<file path="config.mk">
export PLATFORM = asap7
export DESIGN_NAME = multicycle_control
export DESIGN_NICKNAME = d
export VERILOG_FILES = /design/src/rtl/multicycle_control.sv
export SDC_FILE = /design/constraint.sdc
export NUM_CORES = 1
export LEC_CHECK = 0
export BUFFER_PORTS_ARGS = -buffer_cell BUFx2_ASAP7_75t_R
export CAP_MARGIN = 5
export CELL_PAD_IN_SITES_DETAIL_PLACEMENT = 1
export CELL_PAD_IN_SITES_GLOBAL_PLACEMENT = 1
export CORE_ASPECT_RATIO = 1.2
export CORE_UTILIZATION = 36
export CORNER = BC
export CTS_CLUSTER_DIAMETER = 20
export DETAILED_ROUTE_END_ITERATION = 10
export PLACE_DENSITY_LB_ADDON = 0.1
export REMOVE_ABC_BUFFERS = 1
export SLEW_MARGIN = 15
export SYNTH_ARGS = -nofsm -noshare
export SYNTH_HDL_FRONTEND = slang
export SYNTH_SLANG_ARGS = --single-unit
</file>
<file path="constraint.sdc">
# times in ps, capacitances in fF
create_clock -name clk -period 200 [get_ports clk]
set_input_delay 40 -clock clk [delete_from_list [all_inputs] [get_ports clk]]
set_output_delay 40 -clock clk [all_outputs]
set_load 2 [all_outputs]
</file>
<file path="src/rtl/multicycle_control.sv">
// rtl/multicycle_control.sv - multi-cycle FETCH/DECODE/EXEC/MEM/WB sequencer for the register/ALU/RAM datapath
module multicycle_control #(
  parameter int CNT_W = 16
) (
  input  logic             clk,
  input  logic             reset,
  input  logic             run,
  input  logic [31:0]      instr,
  input  logic             zero,
  input  logic             mem_wait,
  output logic             ir_we,
  output logic [3:0]       opcode,
  output logic             ALUsrc,
  output logic             RegWrite,
  output logic             MemRW,
  output logic             MemtoReg,
  output logic             PCsrc,
  output logic             pc_we,
  output logic             halted,
  output logic             illegal,
  output logic [CNT_W-1:0] instr_count
);

  typedef enum logic [2:0] {
    S_FETCH  = 3'd0,
    S_DECODE = 3'd1,
    S_EXEC   = 3'd2,
    S_MEM    = 3'd3,
    S_WB     = 3'd4,
    S_HALT   = 3'd5
  } state_t;

  localparam logic [6:0] OP_R      = 7'b0110011;
  localparam logic [6:0] OP_I      = 7'b0010011;
  localparam logic [6:0] OP_LOAD   = 7'b0000011;
  localparam logic [6:0] OP_STORE  = 7'b0100011;
  localparam logic [6:0] OP_BRANCH = 7'b1100011;
  localparam logic [6:0] OP_HALT   = 7'b1111111;

  localparam logic [3:0] ALU_ADD = 4'b0000;
  localparam logic [3:0] ALU_SUB = 4'b0001;
  localparam logic [3:0] ALU_AND = 4'b0010;
  localparam logic [3:0] ALU_OR  = 4'b0011;
  localparam logic [3:0] ALU_XOR = 4'b0100;
  localparam logic [3:0] ALU_SLL = 4'b0101;
  localparam logic [3:0] ALU_SRL = 4'b0110;
  localparam logic [3:0] ALU_SLT = 4'b0111;

  localparam logic [2:0] F3_BNE = 3'b001;

  state_t      state_q, state_d;
  logic [31:0] ir_q;
  logic        illegal_q;
  logic        set_illegal;

  logic [6:0]  major;
  logic [2:0]  funct3;
  logic        funct7_5;
  logic        is_r, is_i, is_load, is_store, is_branch, is_halt, is_illegal;
  logic [3:0]  alu_sel;
  logic        imm_sel;
  logic        unused_ir;

  assign major    = ir_q[6:0];
  assign funct3   = ir_q[14:12];
  assign funct7_5 = ir_q[30];

  // Register indices and immediates belong to the datapath; only the control fields are decoded here.
  assign unused_ir = ^{ir_q[31], ir_q[29:15], ir_q[11:7]};

  assign is_r       = (major == OP_R);
  assign is_i       = (major == OP_I);
  assign is_load    = (major == OP_LOAD);
  assign is_store   = (major == OP_STORE);
  assign is_branch  = (major == OP_BRANCH);
  assign is_halt    = (major == OP_HALT);
  assign is_illegal = !(is_r || is_i || is_load || is_store || is_branch || is_halt);
  assign imm_sel    = is_i || is_load || is_store;

  always_comb begin
    alu_sel = ALU_ADD;
    if (is_branch) begin
      alu_sel = ALU_SUB;
    end else if (is_r || is_i) begin
      unique case (funct3)
        3'b000:  alu_sel = (is_r && funct7_5) ? ALU_SUB : ALU_ADD;
        3'b111:  alu_sel = ALU_AND;
        3'b110:  alu_sel = ALU_OR;
        3'b100:  alu_sel = ALU_XOR;
        3'b001:  alu_sel = ALU_SLL;
        3'b101:  alu_sel = ALU_SRL;
        3'b010:  alu_sel = ALU_SLT;
        default: alu_sel = ALU_ADD;
      endcase
    end
  end

  always_ff @(posedge clk or negedge reset) begin
    if (!reset) begin
      state_q <= S_FETCH;
    end else begin
      state_q <= state_d;
    end
  end

  always_ff @(posedge clk or negedge reset) begin
    if (!reset) begin
      ir_q <= 32'h0;
    end else if (ir_we) begin
      ir_q <= instr;
    end
  end

  always_ff @(posedge clk or negedge reset) begin
    if (!reset) begin
      illegal_q <= 1'b0;
    end else if (set_illegal) begin
      illegal_q <= 1'b1;
    end
  end

  // Every instruction asserts pc_we on exactly its final cycle, so that strobe doubles as the retire event.
  always_ff @(posedge clk or negedge reset) begin
    if (!reset) begin
      instr_count <= '0;
    end else if (pc_we) begin
      instr_count <= instr_count + CNT_W'(1);
    end
  end

  always_comb begin
    state_d     = state_q;
    set_illegal = 1'b0;
    ir_we       = 1'b0;
    opcode      = 4'b0000;
    ALUsrc      = 1'b0;
    RegWrite    = 1'b0;
    MemRW       = 1'b0;
    MemtoReg    = 1'b0;
    PCsrc       = 1'b0;
    pc_we       = 1'b0;
    halted      = 1'b0;

    unique case (state_q)
      S_FETCH: begin
        // Gating with reset keeps every output low while reset is held.
        if (run && reset) begin
          ir_we   = 1'b1;
          state_d = S_DECODE;
        end
      end

      S_DECODE: begin
        if (is_illegal) begin
          set_illegal = 1'b1;
          state_d     = S_HALT;
        end else if (is_halt) begin
          state_d = S_HALT;
        end else begin
          state_d = S_EXEC;
        end
      end

      S_EXEC: begin
        opcode = alu_sel;
        ALUsrc = imm_sel;
        if (is_branch) begin
          pc_we   = 1'b1;
          PCsrc   = (funct3 == F3_BNE) ? !zero : zero;
          state_d = S_FETCH;
        end else if (is_load || is_store) begin
          state_d = S_MEM;
        end else begin
          state_d = S_WB;
        end
      end

      S_MEM: begin
        opcode = alu_sel;
        ALUsrc = imm_sel;
        MemRW  = is_store;
        if (!mem_wait) begin
          if (is_store) begin
            pc_we   = 1'b1;
            state_d = S_FETCH;
          end else begin
            state_d = S_WB;
          end
        end
      end

      S_WB: begin
        RegWrite = 1'b1;
        MemtoReg = is_load;
        pc_we    = 1'b1;
        state_d  = S_FETCH;
      end

      S_HALT: begin
        halted = 1'b1;
      end

      default: begin
        state_d = S_FETCH;
      end
    endcase
  end

  assign illegal = illegal_q;

endmodule

</file>
* After elaboration in Yosys (flattened, before gate mapping)
Cells that the tools add are included.
** Word-level totals
- Flip-flop bits (word level) :: 51
- Output and inout bits :: 29
- Logic and storage cells :: 69
** Cells by class
- $add $sub $neg :: 1
- Equality and inequality tests :: 19
- Multiplexer cells :: 29
- Bitwise logic cells :: 1
- Reduce and logical (&&, ||, !) cells :: 15
** Operators with widths (count)
- 2-to-1 mux 3 bit :: 7
- case mux 3 bit (7 select lines) :: 1
- equality test 3 bit, second input constant :: 6
- adder 16 x 1 -> 16 bit, second input constant :: 1
- 2-to-1 mux 1 bit :: 16
- case mux 3 bit (5 select lines) :: 1
- equality test 7 x 6 -> 1 bit, second input constant :: 2
- equality test 7 bit, second input constant :: 2
- 2-to-1 mux 4 bit :: 3
- equality test 3 x 2 -> 1 bit, second input constant :: 3
- logical OR 1 bit :: 8
- equality test 7 x 2 -> 1 bit, second input constant :: 1
- equality test 7 x 5 -> 1 bit, second input constant :: 1
- equality test 3 x 1 -> 1 bit, second input constant :: 2
- logical NOT 3 bit :: 2
- != test 2 bit, second input constant :: 2
- case mux 1 bit (3 select lines) :: 1
- AND reduction 3 bit :: 1
- logical AND 1 bit :: 2
- OR reduction 2 bit :: 1
- logical NOT 1 bit :: 1
- inverter 1 bit :: 1

* Depth between registers and ports, before layout
Gate-level depths: netlist of run 1.
- Depth in word-level cells :: 8
- Depth in mapped cells :: 8
- Gate-level depth less buffers :: 7

* Worst setup path before layout of run 1
OpenSTA, ideal clock, no wires.
- Path type :: register to register
- From :: reg ir_q[0]
- To :: reg instr_count[8]
- Arrival :: 207.4 ps
- Setup slack :: -22.7 ps
- Stages on the path, launching flop included :: 8
- Buffers on the path :: 1
- Clock period less this slack :: 222.7 ps
- Path through :: DFFASRHQNx1 OR2x6 OR5x1 OR5x1 AO21x2 BUFx6f OR4x1 XNOR2x1
** Between the ends
- Word-level cells in the longest chain between the ends :: 4
- Elaborated cells between the ends (all ways) :: 6
** Ends and longest elaborated chain
- start: declaration :: line 52 : logic [31:0] ir_q;
- start signal: assignment :: line 110 : ir_q <= instr;
- equality test 7 x 6 -> 1 bit :: line 74 : assign is_store = (major == OP_STORE);
- 2-to-1 mux 1 bit :: line 183 : if (is_store) begin
- 2-to-1 mux 1 bit :: line 182 : if (!mem_wait) begin
- case mux 1 bit (3 select lines) (*) :: line 144 : unique case (state_q)
- end signal: assignment :: line 127 : instr_count <= instr_count + CNT_W'(1);
- end: declaration :: line 21 : output logic [CNT_W-1:0] instr_count
Mark *: on every way between the ends. The rest lies on a longest branch, timed or not.
A chain may end at the register's enable or synchronous reset.

* Worst setup path in the final report of run 1
- From :: reg ir_q[1]
- To :: out pc_we
** Between the ends
- Word-level cells in the longest chain between the ends :: 4
- Elaborated cells between the ends (all ways) :: 6
** Ends and longest elaborated chain
- equality test 7 x 6 -> 1 bit :: line 74
- 2-to-1 mux 1 bit :: line 183
- 2-to-1 mux 1 bit :: line 182
- case mux 1 bit (3 select lines) (*) :: line 144
- end: declaration :: line 18 : output logic pc_we,
Marked as above.

==> metrics.md, run 1 <==
| Metric | Value |
|---|---|
| Max Fclk | `between 4000 and 5000 MHz` |
| Setup TNS | `-658.9 ps` |
| CP max stage delay | `about 47 ps` |
| Worst setup margin | `-46.17 ps` |
| Logic pwr share | `62.5%` |
| CP Cell Sequence | `OR2x6, OR5x1, OR5x1, AND2x4, INVx2, BUFx3` |
| Register area share after synthesis | `44.21%` |
| MaxCap Viol Count | `0` |
| Sw power | `625.9 uW` |
| Gr ovfl total | `0` |
| Synth Area per Inst | `about 0.14 sq um` |
| Routed length per instance | `1.474 um` |
| Failing checks | `negative setup slack` |
| Synthesized flop and latch total | `31` |
| Maximum fanout along the worst path | `4` |
| Internal | `about 1100 uW` |
| M2 Track Usage GR | `around an eighth` |
| Crit path max-delay cell type | `DFFASRHQNx1` |
| Total CTS buffers | `5` |
| Final wirelength | `557 um` |
| Fin nets | `346` |
| Worst slack, placed | `-24.03 ps` |
| Maximum vdd ir drop | `7.053 mV` |
| HP Class | `primary input to async pin` |
| Post-CTS Hold Fix Bufs | `0` |
| Dominant cells by area after synthesis | `DFFASRHQNx1 44%, AO21x1 5.3%, NOR2x1 5.3%, XNOR2x1 4.6%, INVx1 4.4%` |
| Worst relative slew slack | `84.77%` |
| Post-synth top flop | `DFFASRHQNx1` |
| Minimum clock period | `around 250 ps` |
| Die W | `9.843 um` |
| Yosys warnings | `1` |
| Final Slew Violations | `0` |
| P_leak | `0.02340 uW` |
| Async S/R FF share, synth | `100.0%` |
| CTS root buf | `BUFx2` |
| # H-tree levels | `2` |
| CTS tree | `built` |
| Crit path top cell by count | `OR5x1` |
| WS Path Type | `flop to primary output` |
| Switch share | `between 30 and 40%` |
| DIE HEIGHT | `approximately 11 um` |
| Crit path DAT | `206 ps` |
| Tot Pwr | `between 1500 and 2000 uW` |
| Initial Util | `roughly 37%` |
| # IOs | `66` |
| Clk sinks | `31` |
| Final Cycle Share | `123.1%` |
| First-pass GRT wire length | `~910 um` |
| Vias in the first global route | `2022` |
| Initial DRC count | `10` |
| Syn-to-layout area delta | `45.42%` |
| WP data required | `roughly 160 ps` |
| Detailed placement HPWL | `439.7 um` |
| GR Util M4 | `roughly 2.5%` |
| Tot GR Track Use | `6.193%` |
| Cells after Synth | `189` |
| M3 Resource Use GR | `13.75%` |
| Flop pwr share | `roughly 28%` |
| Ant diodes | `0` |
| Final setup violation count | `27` |
| Post-Synthesis Cell Area | `about 27 sq um` |
| Worst-skew pair later-pin latency | `approximately 37 ps` |
| Power per cell area | `43770 nW/um^2` |
| Clock Skew | `roughly 2.8 ps` |
| Rows | `34` |
| ANT nets after route | `0` |
| Share of layout cells above drive strength 1 | `48.71%` |
| Largest area contributor in the netlist | `DFFASRHQNx1` |
| CP endpoint kind | `primary output` |
| RSZ-0062 raised after global routing | `yes` |
| DR pass1 iterations | `3` |
| Vias | `1975` |
| Worst-Margin Slew | `~50 ps` |
| Clock transition at path regs | `21 ps` |
| Fin. Hold Viols | `0` |
| Synth top area share | `around 44%` |
| Gr busiest metal | `M3` |
| Clock buffer depth | `2` |
| Port Buf Inserts | `43` |
| Status | `finished, violations left` |
| Largest net degree at the start of global routing | `21` |
| Clock network fraction of total power | `approximately a tenth` |
| RePlAce Congestion | `0.5214` |
| Remaining DRCs | `0` |
| DIE AREA | `112.3 sq um` |
| Startpoint types | `flop` |
| Routed vias/inst | `5.225` |
| Core ar. | `71.38 sq um` |
| Distinct cells, synth | `37` |
## cell usage in the layout, fill, tap and decap left out, types with 9 or more instances in the layout
cell type,instances
BUFx3,53
TIEHIx1,31
DFFASRHQNx1,31
BUFx2,38
BUFx6f,9
NOR2x1,15
INVx1,24
AO21x1,15
## cell type report
cell class	instances	area [sq um]
fillers	531	32.73
multi-input cells	116	13.11
flip-flops and latches	31	11.75
repair buffers	94	8.281
well taps	68	1.983
tie cells	32	1.400
inverters	29	1.341
clock buffers	8	0.7873
## worst paths after layout
kind	startpoint	end	slack, ps	cells past startpoint
hold reg to reg	instr_count[12]	instr_count[12]	45	2
min in group clk	instr[0]	ir_q[0]	13	2
setup / recovery	ir_q[1]	pc_we	-46	6
hold / removal	reset	illegal	13	2
max in group asynchronous	reset	ir_q[12]	164	2
setup reg to reg	ir_q[1]	instr_count[15]	-34	8
## state kept, by name (all words and copies together), names as in the netlist
register / cells
illegal: 1
instr_count: 16
ir_q: 11
state_q: 3
## critical path: cells and delay by family, from the launching register on
| family | cells | cell delay (ps) |
|---|---|---|
| DFF | 1 | 47 |
| and+or+nand+nor | 4 | 103 |
| buffers and inverters | 2 | 18 |
## repair_timing
item,CTS,global route
gates resized for setup,23,11
setup buffers,6,13
pin swaps,12,12
endpoints found under the setup margin,26,29
## synthesized netlist by cell type, drive strengths merged, types with 4 or more instances
library cell and number:
AND2 4, AND3 10, AO21 17, BUF 11
DFFASRHQN 31, INV 29, NOR2 16, OA21 4
OR2 9, OR3 13, OR4 7, OR5 4
XNOR2 14
## cells by family after synthesis
group                      count (synthesis)  share of synthesized area [%]
AOI/OAI and AO/OA                         30                          11.25
xor gates and xnor gates                  15                          9.435
adders and majority gates                  1                         0.4937
buffers and inverters                     40                          8.448
DFF                                       31                          44.21
other                                      2                         0.3291
and+or+nand+nor                           70                          25.84
## through the flow
step	hold slack [ps]	std cells	util, %	cell area (sq um)
after floorplan	23.10	208	-	26.94
after global placement	45.31	351	48.92	34.92
after detailed placement	45.73	351	48.92	34.92
after CTS	12.34	365	52.12	37.21
after global routing	11.44	378	54.15	38.65
final	13.40	378	54.15	38.65
## metal layers
metal	up-vias	wire, um
M1	811	-
M7	-	0
M2	1057	191
M5	0	20
M4	31	38
M3	76	306
M6	0	0
## power groups by stage
stage | Combinational, uW | Sequential, uW | Clock, uW
finish | 1060 | 471 | 163
global route | 1100 | 479 | 172
CTS | 969 | 475 | 167
detailed placement | 890 | 483 | 0
global placement | 884 | 482 | 0
floorplan | 546 | 534 | 0
Power figures use the tool's default switching activity.
==> run 2, diff against run 1 <==
--- a/config.mk
+++ b/config.mk
@@ -10,7 +10,7 @@
 export CELL_PAD_IN_SITES_DETAIL_PLACEMENT = 1
 export CELL_PAD_IN_SITES_GLOBAL_PLACEMENT = 1
 export CORE_ASPECT_RATIO = 1.2
-export CORE_UTILIZATION = 36
+export CORE_UTILIZATION = 40
 export CORNER = BC
 export CTS_CLUSTER_DIAMETER = 20
 export DETAILED_ROUTE_END_ITERATION = 10
==> constraint.sdc (replaced) <==
# times in ps, capacitances in fF
create_clock -name clk -period 275 [get_ports clk]
set_input_delay 55 -clock clk [delete_from_list [all_inputs] [get_ports clk]]
set_output_delay 55 -clock clk [all_outputs]
set_load 2 [all_outputs]
==> run 2 against run 1 <==
The flow now finishes without violations. Clock skew is 0.58 ps higher. Routed wire length is 12% lower. Die area is 8.1% lower. Largest cell class unchanged. Non-clock buffer count is 38 lower. Count of clock-buffer cells in the layout stayed put. Highest routed layer unchanged. Design area is 12% lower. First-iteration DRC count grew to 4.8 times the previous value.
==> metrics.md, run 2 (synthesized netlist as in run 1, its figures left out) <==
| Metric | Value |
|---|---|
| Worst relative slew slack | `77.48%` |
| Clock buffer depth | `2` |
| DIE HEIGHT | `10.93 um` |
| CP startpoint | `ir_q[3]` |
| Remaining DRCs | `0` |
| Startpoint types | `flop` |
| Port Buf Inserts | `43` |
| Internal | `~640 uW` |
| Commonest non-fill, non-tap cell in the layout | `BUFx2` |
| Switch share | `38.91%` |
| CTS root buf | `BUFx2` |
| Tot Pwr | `between 1000 and 1500 uW` |
| Gr ovfl total | `0` |
| R2r setup slk | `roughly 41 ps` |
| Final wirelength | `492 um` |
| HP Class | `primary input to flop` |
| Worst Setup EP | `pc_we` |
| WP depth | `6` |
| Clock network fraction of total power | `about 11%` |
| Share of layout cells above drive strength 1 | `38.60%` |
| Maximum vdd ir drop | `4.821 mV` |
| Vias | `1877` |
| FF-to-FF End | `instr_count[3]` |
| CTS tree | `built` |
| RR Startpoint | `ir_q[3]` |
| M2 Routed Length | `197 um` |
| Worst-skew pair later-pin latency | `37 ps` |
| Placed inst area | `32.38 sq um` |
| Worst-Margin Slew | `72.06 ps` |
| Routed length on M3 | `234 um` |
| Area occupied by multi-input gates | `12.55 sq um` |
| Routed vias/inst | `5.586` |
| Fin nets | `between 300 and 400` |
| Sequential cell area | `11.75 sq um` |
| RePlAce Congestion | `0.5435` |
| Buf+Inv Stages, Crit Path | `2` |
| Tot GR Track Use | `~6.2%` |
| Final Cycle Share | `97.23%` |
| Crit path max-delay cell type | `DFFASRHQNx1` |
| R2R cell count | `7` |
| M4 WL | `approximately 40 um` |
| Top delay family on crit path | `simple AND/OR/NAND/NOR gates` |
| Minimum clock period | `267.4 ps` |
| Routed length per instance | `1.464 um` |
| P_leak | `0.01844 uW` |
| Largest regs | `instr_count x16, ir_q x11, state_q x3` |
| Initial Util | `just over 40%` |
| DIE AREA | `103.2 sq um` |
| Power per cell area | `30750 nW/um^2` |
| ANT nets after route | `0` |
| WS Path Type | `flop to primary output` |
| Rows | `32` |
| CP max stage delay | `approximately 55 ps` |
| Clk sinks | `31` |
| Setup TNS | `0 ps` |
| Non-filler cells, final | `336` |
| Flop pwr share | `approximately 35%` |
| CP Cell Sequence | `NAND2x2, OR5x1, OR5x1, AND2x4, INVx2, BUFx3` |
| Maximum fanout along the worst path | `5` |
| Vias in the first global route | `1874` |
| Status | `complete, no violations` |
| Most frequent cells in the layout | `49 x BUFx2, 31 x DFFASRHQNx1, 31 x TIEHIx1` |
| Sw power | `405.8 uW` |
| Finished Cell Area | `about 34 sq um` |
| Post-CTS Hold Fix Bufs | `0` |
| # H-tree levels | `2` |
| Reg with most FFs | `instr_count` |
| Fin. Hold Viols | `0` |
| Max Fclk | `between 3000 and 4000 MHz` |
| Largest net degree at the start of global routing | `32` |
| Clock transition at path regs | `22 ps` |
| Placed cell count | `320` |
| Logic pwr share | `53.5%` |
| WP data required | `220 ps` |
| Core ar. | `63.92 sq um` |
| Initial DRC count | `48` |
| Clock Skew | `3.371 ps` |
| Ant diodes | `0` |
| Total CTS buffers | `5` |
| Die W | `9.441 um` |
| Fill cell count | `490` |
| DR pass1 iterations | `3` |
| Crit path top cell by count | `OR5x1` |
| Final setup violation count | `0` |
| WHS | `28.21 ps` |
| First-pass GRT wire length | `between 800 and 900 um` |
| CP endpoint kind | `primary output` |
| MaxCap Viol Count | `0` |
| RSZ-0062 raised after global routing | `no` |
| Crit path DAT | `212 ps` |
| Max reg flops | `16` |
| Final Slew Violations | `0` |
| Syn-to-layout area delta | `27.59%` |
| # IOs | `66` |
| Detailed placement HPWL | `~380 um` |
-- run 2: cell types whose count changed in the layout (fill, tap and decap cells not counted), moves of 2 or more --
cell,delta
BUFx3,-39
BUFx2,+11
BUFx6f,-9
AND3x1,+3
AND3x4,-3
BUFx8,-2
INVx1,+2
INVx2,-2
-- run 2: metrics by stage --
step / setup WS (ps) / util (%)
after floorplan: 50.10 / -
after global placement: 32.84 / 50.66
after detailed placement: 31.72 / 50.66
after CTS: 0.4605 / 52.60
after global routing: 1.571 / 53.06
final: 7.616 / 53.06
-- run 2: worst reg2reg max path: stages, from the launching register on --
cell,delay [ps]
DFFASRHQNx1,55
NAND2x2,15
OR5x1,33
OR5x1,37
AND2x4,17
BUFx3,16
OR4x1,28
XNOR2x2,21
-- run 2: final cells by class --
type                            instances  share of cell area (%)
Clock buffer                            8                   2.193
Sequential cell                        31                   34.65
Tap cell                               64                   5.503
Multi-Input combinational cell        116                   37.02
Inverter                               29                   3.869
Timing Repair Buffer                   56                   12.64
Tie cell                               32                   4.127
-- run 2: power by group through the flow --
stage / registers (uW) / logic (uW) / clock network, uW
2_1_floorplan: 388 / 397 / 0
3_3_place_gp: 385 / 512 / 0
3_5_place_dp: 386 / 515 / 0
4_1_cts: 376 / 543 / 118
5_1_grt: 377 / 587 / 124
6_report: 369 / 558 / 116
-- run 2: worst min path at each step --
stage	from	end	cells past startpoint
global placement	instr_count[12]	instr_count[12]	2
CTS	instr[0]	ir_q[0]	2
finish	instr[30]	ir_q[30]	2
floorplan	reset	illegal	0
global route	instr[1]	ir_q[1]	2
detailed placement	instr_count[12]	instr_count[12]	2
-- run 2: repair_timing --
| item | in CTS | in global routing |
|---|---|---|
| pin swaps | 2 | 3 |
| setup endpoints to repair | 1 | 2 |
| setup buffers | 5 | 3 |
| gates resized for setup | 1 | 2 |
-- run 2: routing by layer --
layer	global-route usage, %	share of wire (%)	vias to the layer above
M4	2.641	8.1	23
M2	13.76	40	1036
M6	0	0	0
M5	2.093	3.7	0
M7	0	0	-
M1	-	-	733
M3	12.03	48	85
==> run 3, diff against run 2 <==
--- a/config.mk
+++ b/config.mk
@@ -14,7 +14,7 @@
 export CORNER = BC
 export CTS_CLUSTER_DIAMETER = 20
 export DETAILED_ROUTE_END_ITERATION = 10
-export PLACE_DENSITY_LB_ADDON = 0.1
+export PLACE_DENSITY = 0.87
 export REMOVE_ABC_BUFFERS = 1
 export SLEW_MARGIN = 15
 export SYNTH_ARGS = -nofsm -noshare
==> run 3 against run 2 <==
Cell count unchanged. Total power grew 0.62%. Via count grew 0.27%. Clock skew is 0.37 ps higher. Core utilization is 0.068 points higher. Largest power group unchanged. Flip-flop and latch count is the same. Global-route usage up 0.12 points. Worst hold slack lost 1.3 ps. Count of clock-buffer cells in the layout decreased by 2. Sequential share of layout area is essentially flat.
==> metrics.md, run 3 (synthesized netlist as in run 1, its figures left out) <==
| Metric | Value |
|---|---|
| Syn-to-layout area delta | `27.76%` |
| Clock Skew | `3.737 ps` |
| WHS | `26.94 ps` |
| Crit path DAT | `214 ps` |
| First-pass GRT wire length | `between 800 and 900 um` |
| M4 WL | `slightly above 40 um` |
| Initial DRC count | `16` |
| Placed cell count | `321` |
| Clk sinks | `31` |
| P_leak | `approximately 0.019 uW` |
| CP max stage delay | `62 ps` |
| Minimum clock period | `approximately 270 ps` |
| Initial Util | `41.58%` |
| Fin util | `between 50% and 60%` |
| Crit path max-delay cell type | `DFFASRHQNx1` |
| # H-tree levels | `2` |
| Startpoint types | `flop` |
| Tot GR Track Use | `under 10%` |
| MaxCap Viol Count | `0` |
| Final setup violation count | `0` |
| Rows | `32` |
| Max Fclk | `3718 MHz` |
| Tot Pwr | `1049 uW` |
| Detailed placement HPWL | `396.5 um` |
| Vias in the first global route | `~1900` |
| Status | `complete, no violations` |
| Clock buffer depth | `2` |
| Internal | `632.4 uW` |
| Core ar. | `~64 sq um` |
| DR pass1 iterations | `2` |
| Flop pwr share | `35.4%` |
| Worst-skew pair later-pin latency | `39 ps` |
| Remaining DRCs | `0` |
| Die W | `roughly 9.4 um` |
| Reg with most FFs | `instr_count` |
| Max reg flops | `16` |
| Fin nets | `approximately 310` |
| Maximum vdd ir drop | `5.030 mV` |
| RSZ-0062 raised after global routing | `no` |
| DIE AREA | `~100 sq um` |
| CTS tree | `built` |
| WS Path Type | `flop to primary output` |
| Setup TNS | `0 ps` |
| Routed length per instance | `between 1.5 and 2 um` |
| Final Cycle Share | `a little over nine tenths` |
| CTS root buf | `BUFx2` |
| Maximum fanout along the worst path | `8` |
| Largest regs | `instr_count x16, ir_q x11, state_q x3` |
| Commonest non-fill, non-tap cell in the layout | `BUFx2` |
| Clock network fraction of total power | `11.3%` |
| Final wirelength | `around 510 um` |
| Gr ovfl total | `0` |
| HP Class | `primary input to flop` |
| M2 Routed Length | `between 150 and 200 um` |
| Vias | `1882` |
| # IOs | `66` |
| Share of layout cells above drive strength 1 | `between 30% and 40%` |
| Worst-Margin Slew | `75.34 ps` |
| Total CTS buffers | `5` |
| Clock transition at path regs | `24 ps` |
| Final Slew Violations | `0` |
| ANT nets after route | `0` |
| Worst relative slew slack | `76.46%` |
| Non-filler cells, final | `approximately 340` |
| Largest net degree at the start of global routing | `32` |
| Ant diodes | `0` |
| Routed length on M3 | `262 um` |
| DIE HEIGHT | `10.93 um` |
| RePlAce Congestion | `0.4994` |
| Switch share | `39.74%` |
| CP endpoint kind | `primary output` |
| WP data required | `220 ps` |
| CP Cell Sequence | `OR3x1, AO21x1, OA21x2, OR5x1, AOI21x1, BUFx2` |
| Sw power | `~420 uW` |
| Most frequent cells in the layout | `47 x BUFx2, 31 x DFFASRHQNx1, 31 x TIEHIx1` |
| Power per cell area | `30900 nW/um^2` |
| Routed vias/inst | `5.601` |
| Port Buf Inserts | `43` |
| Logic pwr share | `53.3%` |
| Fin. Hold Viols | `0` |
[run 3: area by class of cell]
type,instances,area (sq um)
Fill cell,472,29.96
Multi-Input combinational cell,116,12.57
Sequential cell,31,11.75
Timing Repair Buffer,56,4.287
Tap cell,64,1.866
Tie cell,32,1.400
Inverter,29,1.312
Clock buffer,6,0.5978
Clock inverter,2,0.1750
[run 3: power by group through the flow]
stage / clock [uW] / sequential (uW) / combinational [uW]
after floorplan: 0 / 388 / 397
after global placement: 0 / 379 / 517
after detailed placement: 0 / 381 / 524
after CTS: 120 / 372 / 555
after global routing: 125 / 378 / 583
final: 119 / 372 / 559
[run 3: worst max-delay path, delay by kind of cell, from the launching register on]
kind	cells	cell delay (ps)
simple gates	2	60
buf+inv	1	17
compound gates	3	37
flops	1	62
[run 3: layer usage]
| metal | up-vias | global-route usage [%] | share of wire, % |
|---|---|---|---|
| M5 | 0 | 2.979 | 5.5 |
| M7 | - | 0 | 0 |
| M4 | 24 | 2.521 | 8.1 |
| M2 | 1026 | 12.12 | 34 |
| M6 | 0 | 0 | 0 |
| M1 | 735 | - | - |
| M3 | 97 | 13.31 | 52 |
[run 3: final timing paths]
path	start	endpoint	slack, ps	cells past startpoint
worst min register to register	instr_count[12]	instr_count[12]	46	2
max in group asynchronous	reset	state_q[2]	216	2
min in group asynchronous	reset	ir_q[6]	36	2
worst max-delay path	ir_q[5]	opcode[0]	6	6
worst max register to register	ir_q[3]	instr_count[3]	44	7
worst min-delay path	instr[0]	ir_q[0]	27	2
[run 3: repair_timing]
action / 4_1_cts / 5_1_grt
setup buffers: 6 / 1
setup endpoints to repair: 1 / 1
hold buffers: 0 / 0
pin swaps: 3 / 4
endpoints found under the hold margin: 0 / 0
gates resized for setup: 1 / 3
[run 3: metrics by stage]
stage / area (sq um) / setup slack, ps
6_report: 33.96 / 6.067
3_3_place_gp: 32.47 / 33.39
3_5_place_dp: 32.47 / 31.64
5_1_grt: 33.96 / 0.006314
4_1_cts: 33.83 / 0.8243
2_1_floorplan: 26.94 / 50.10
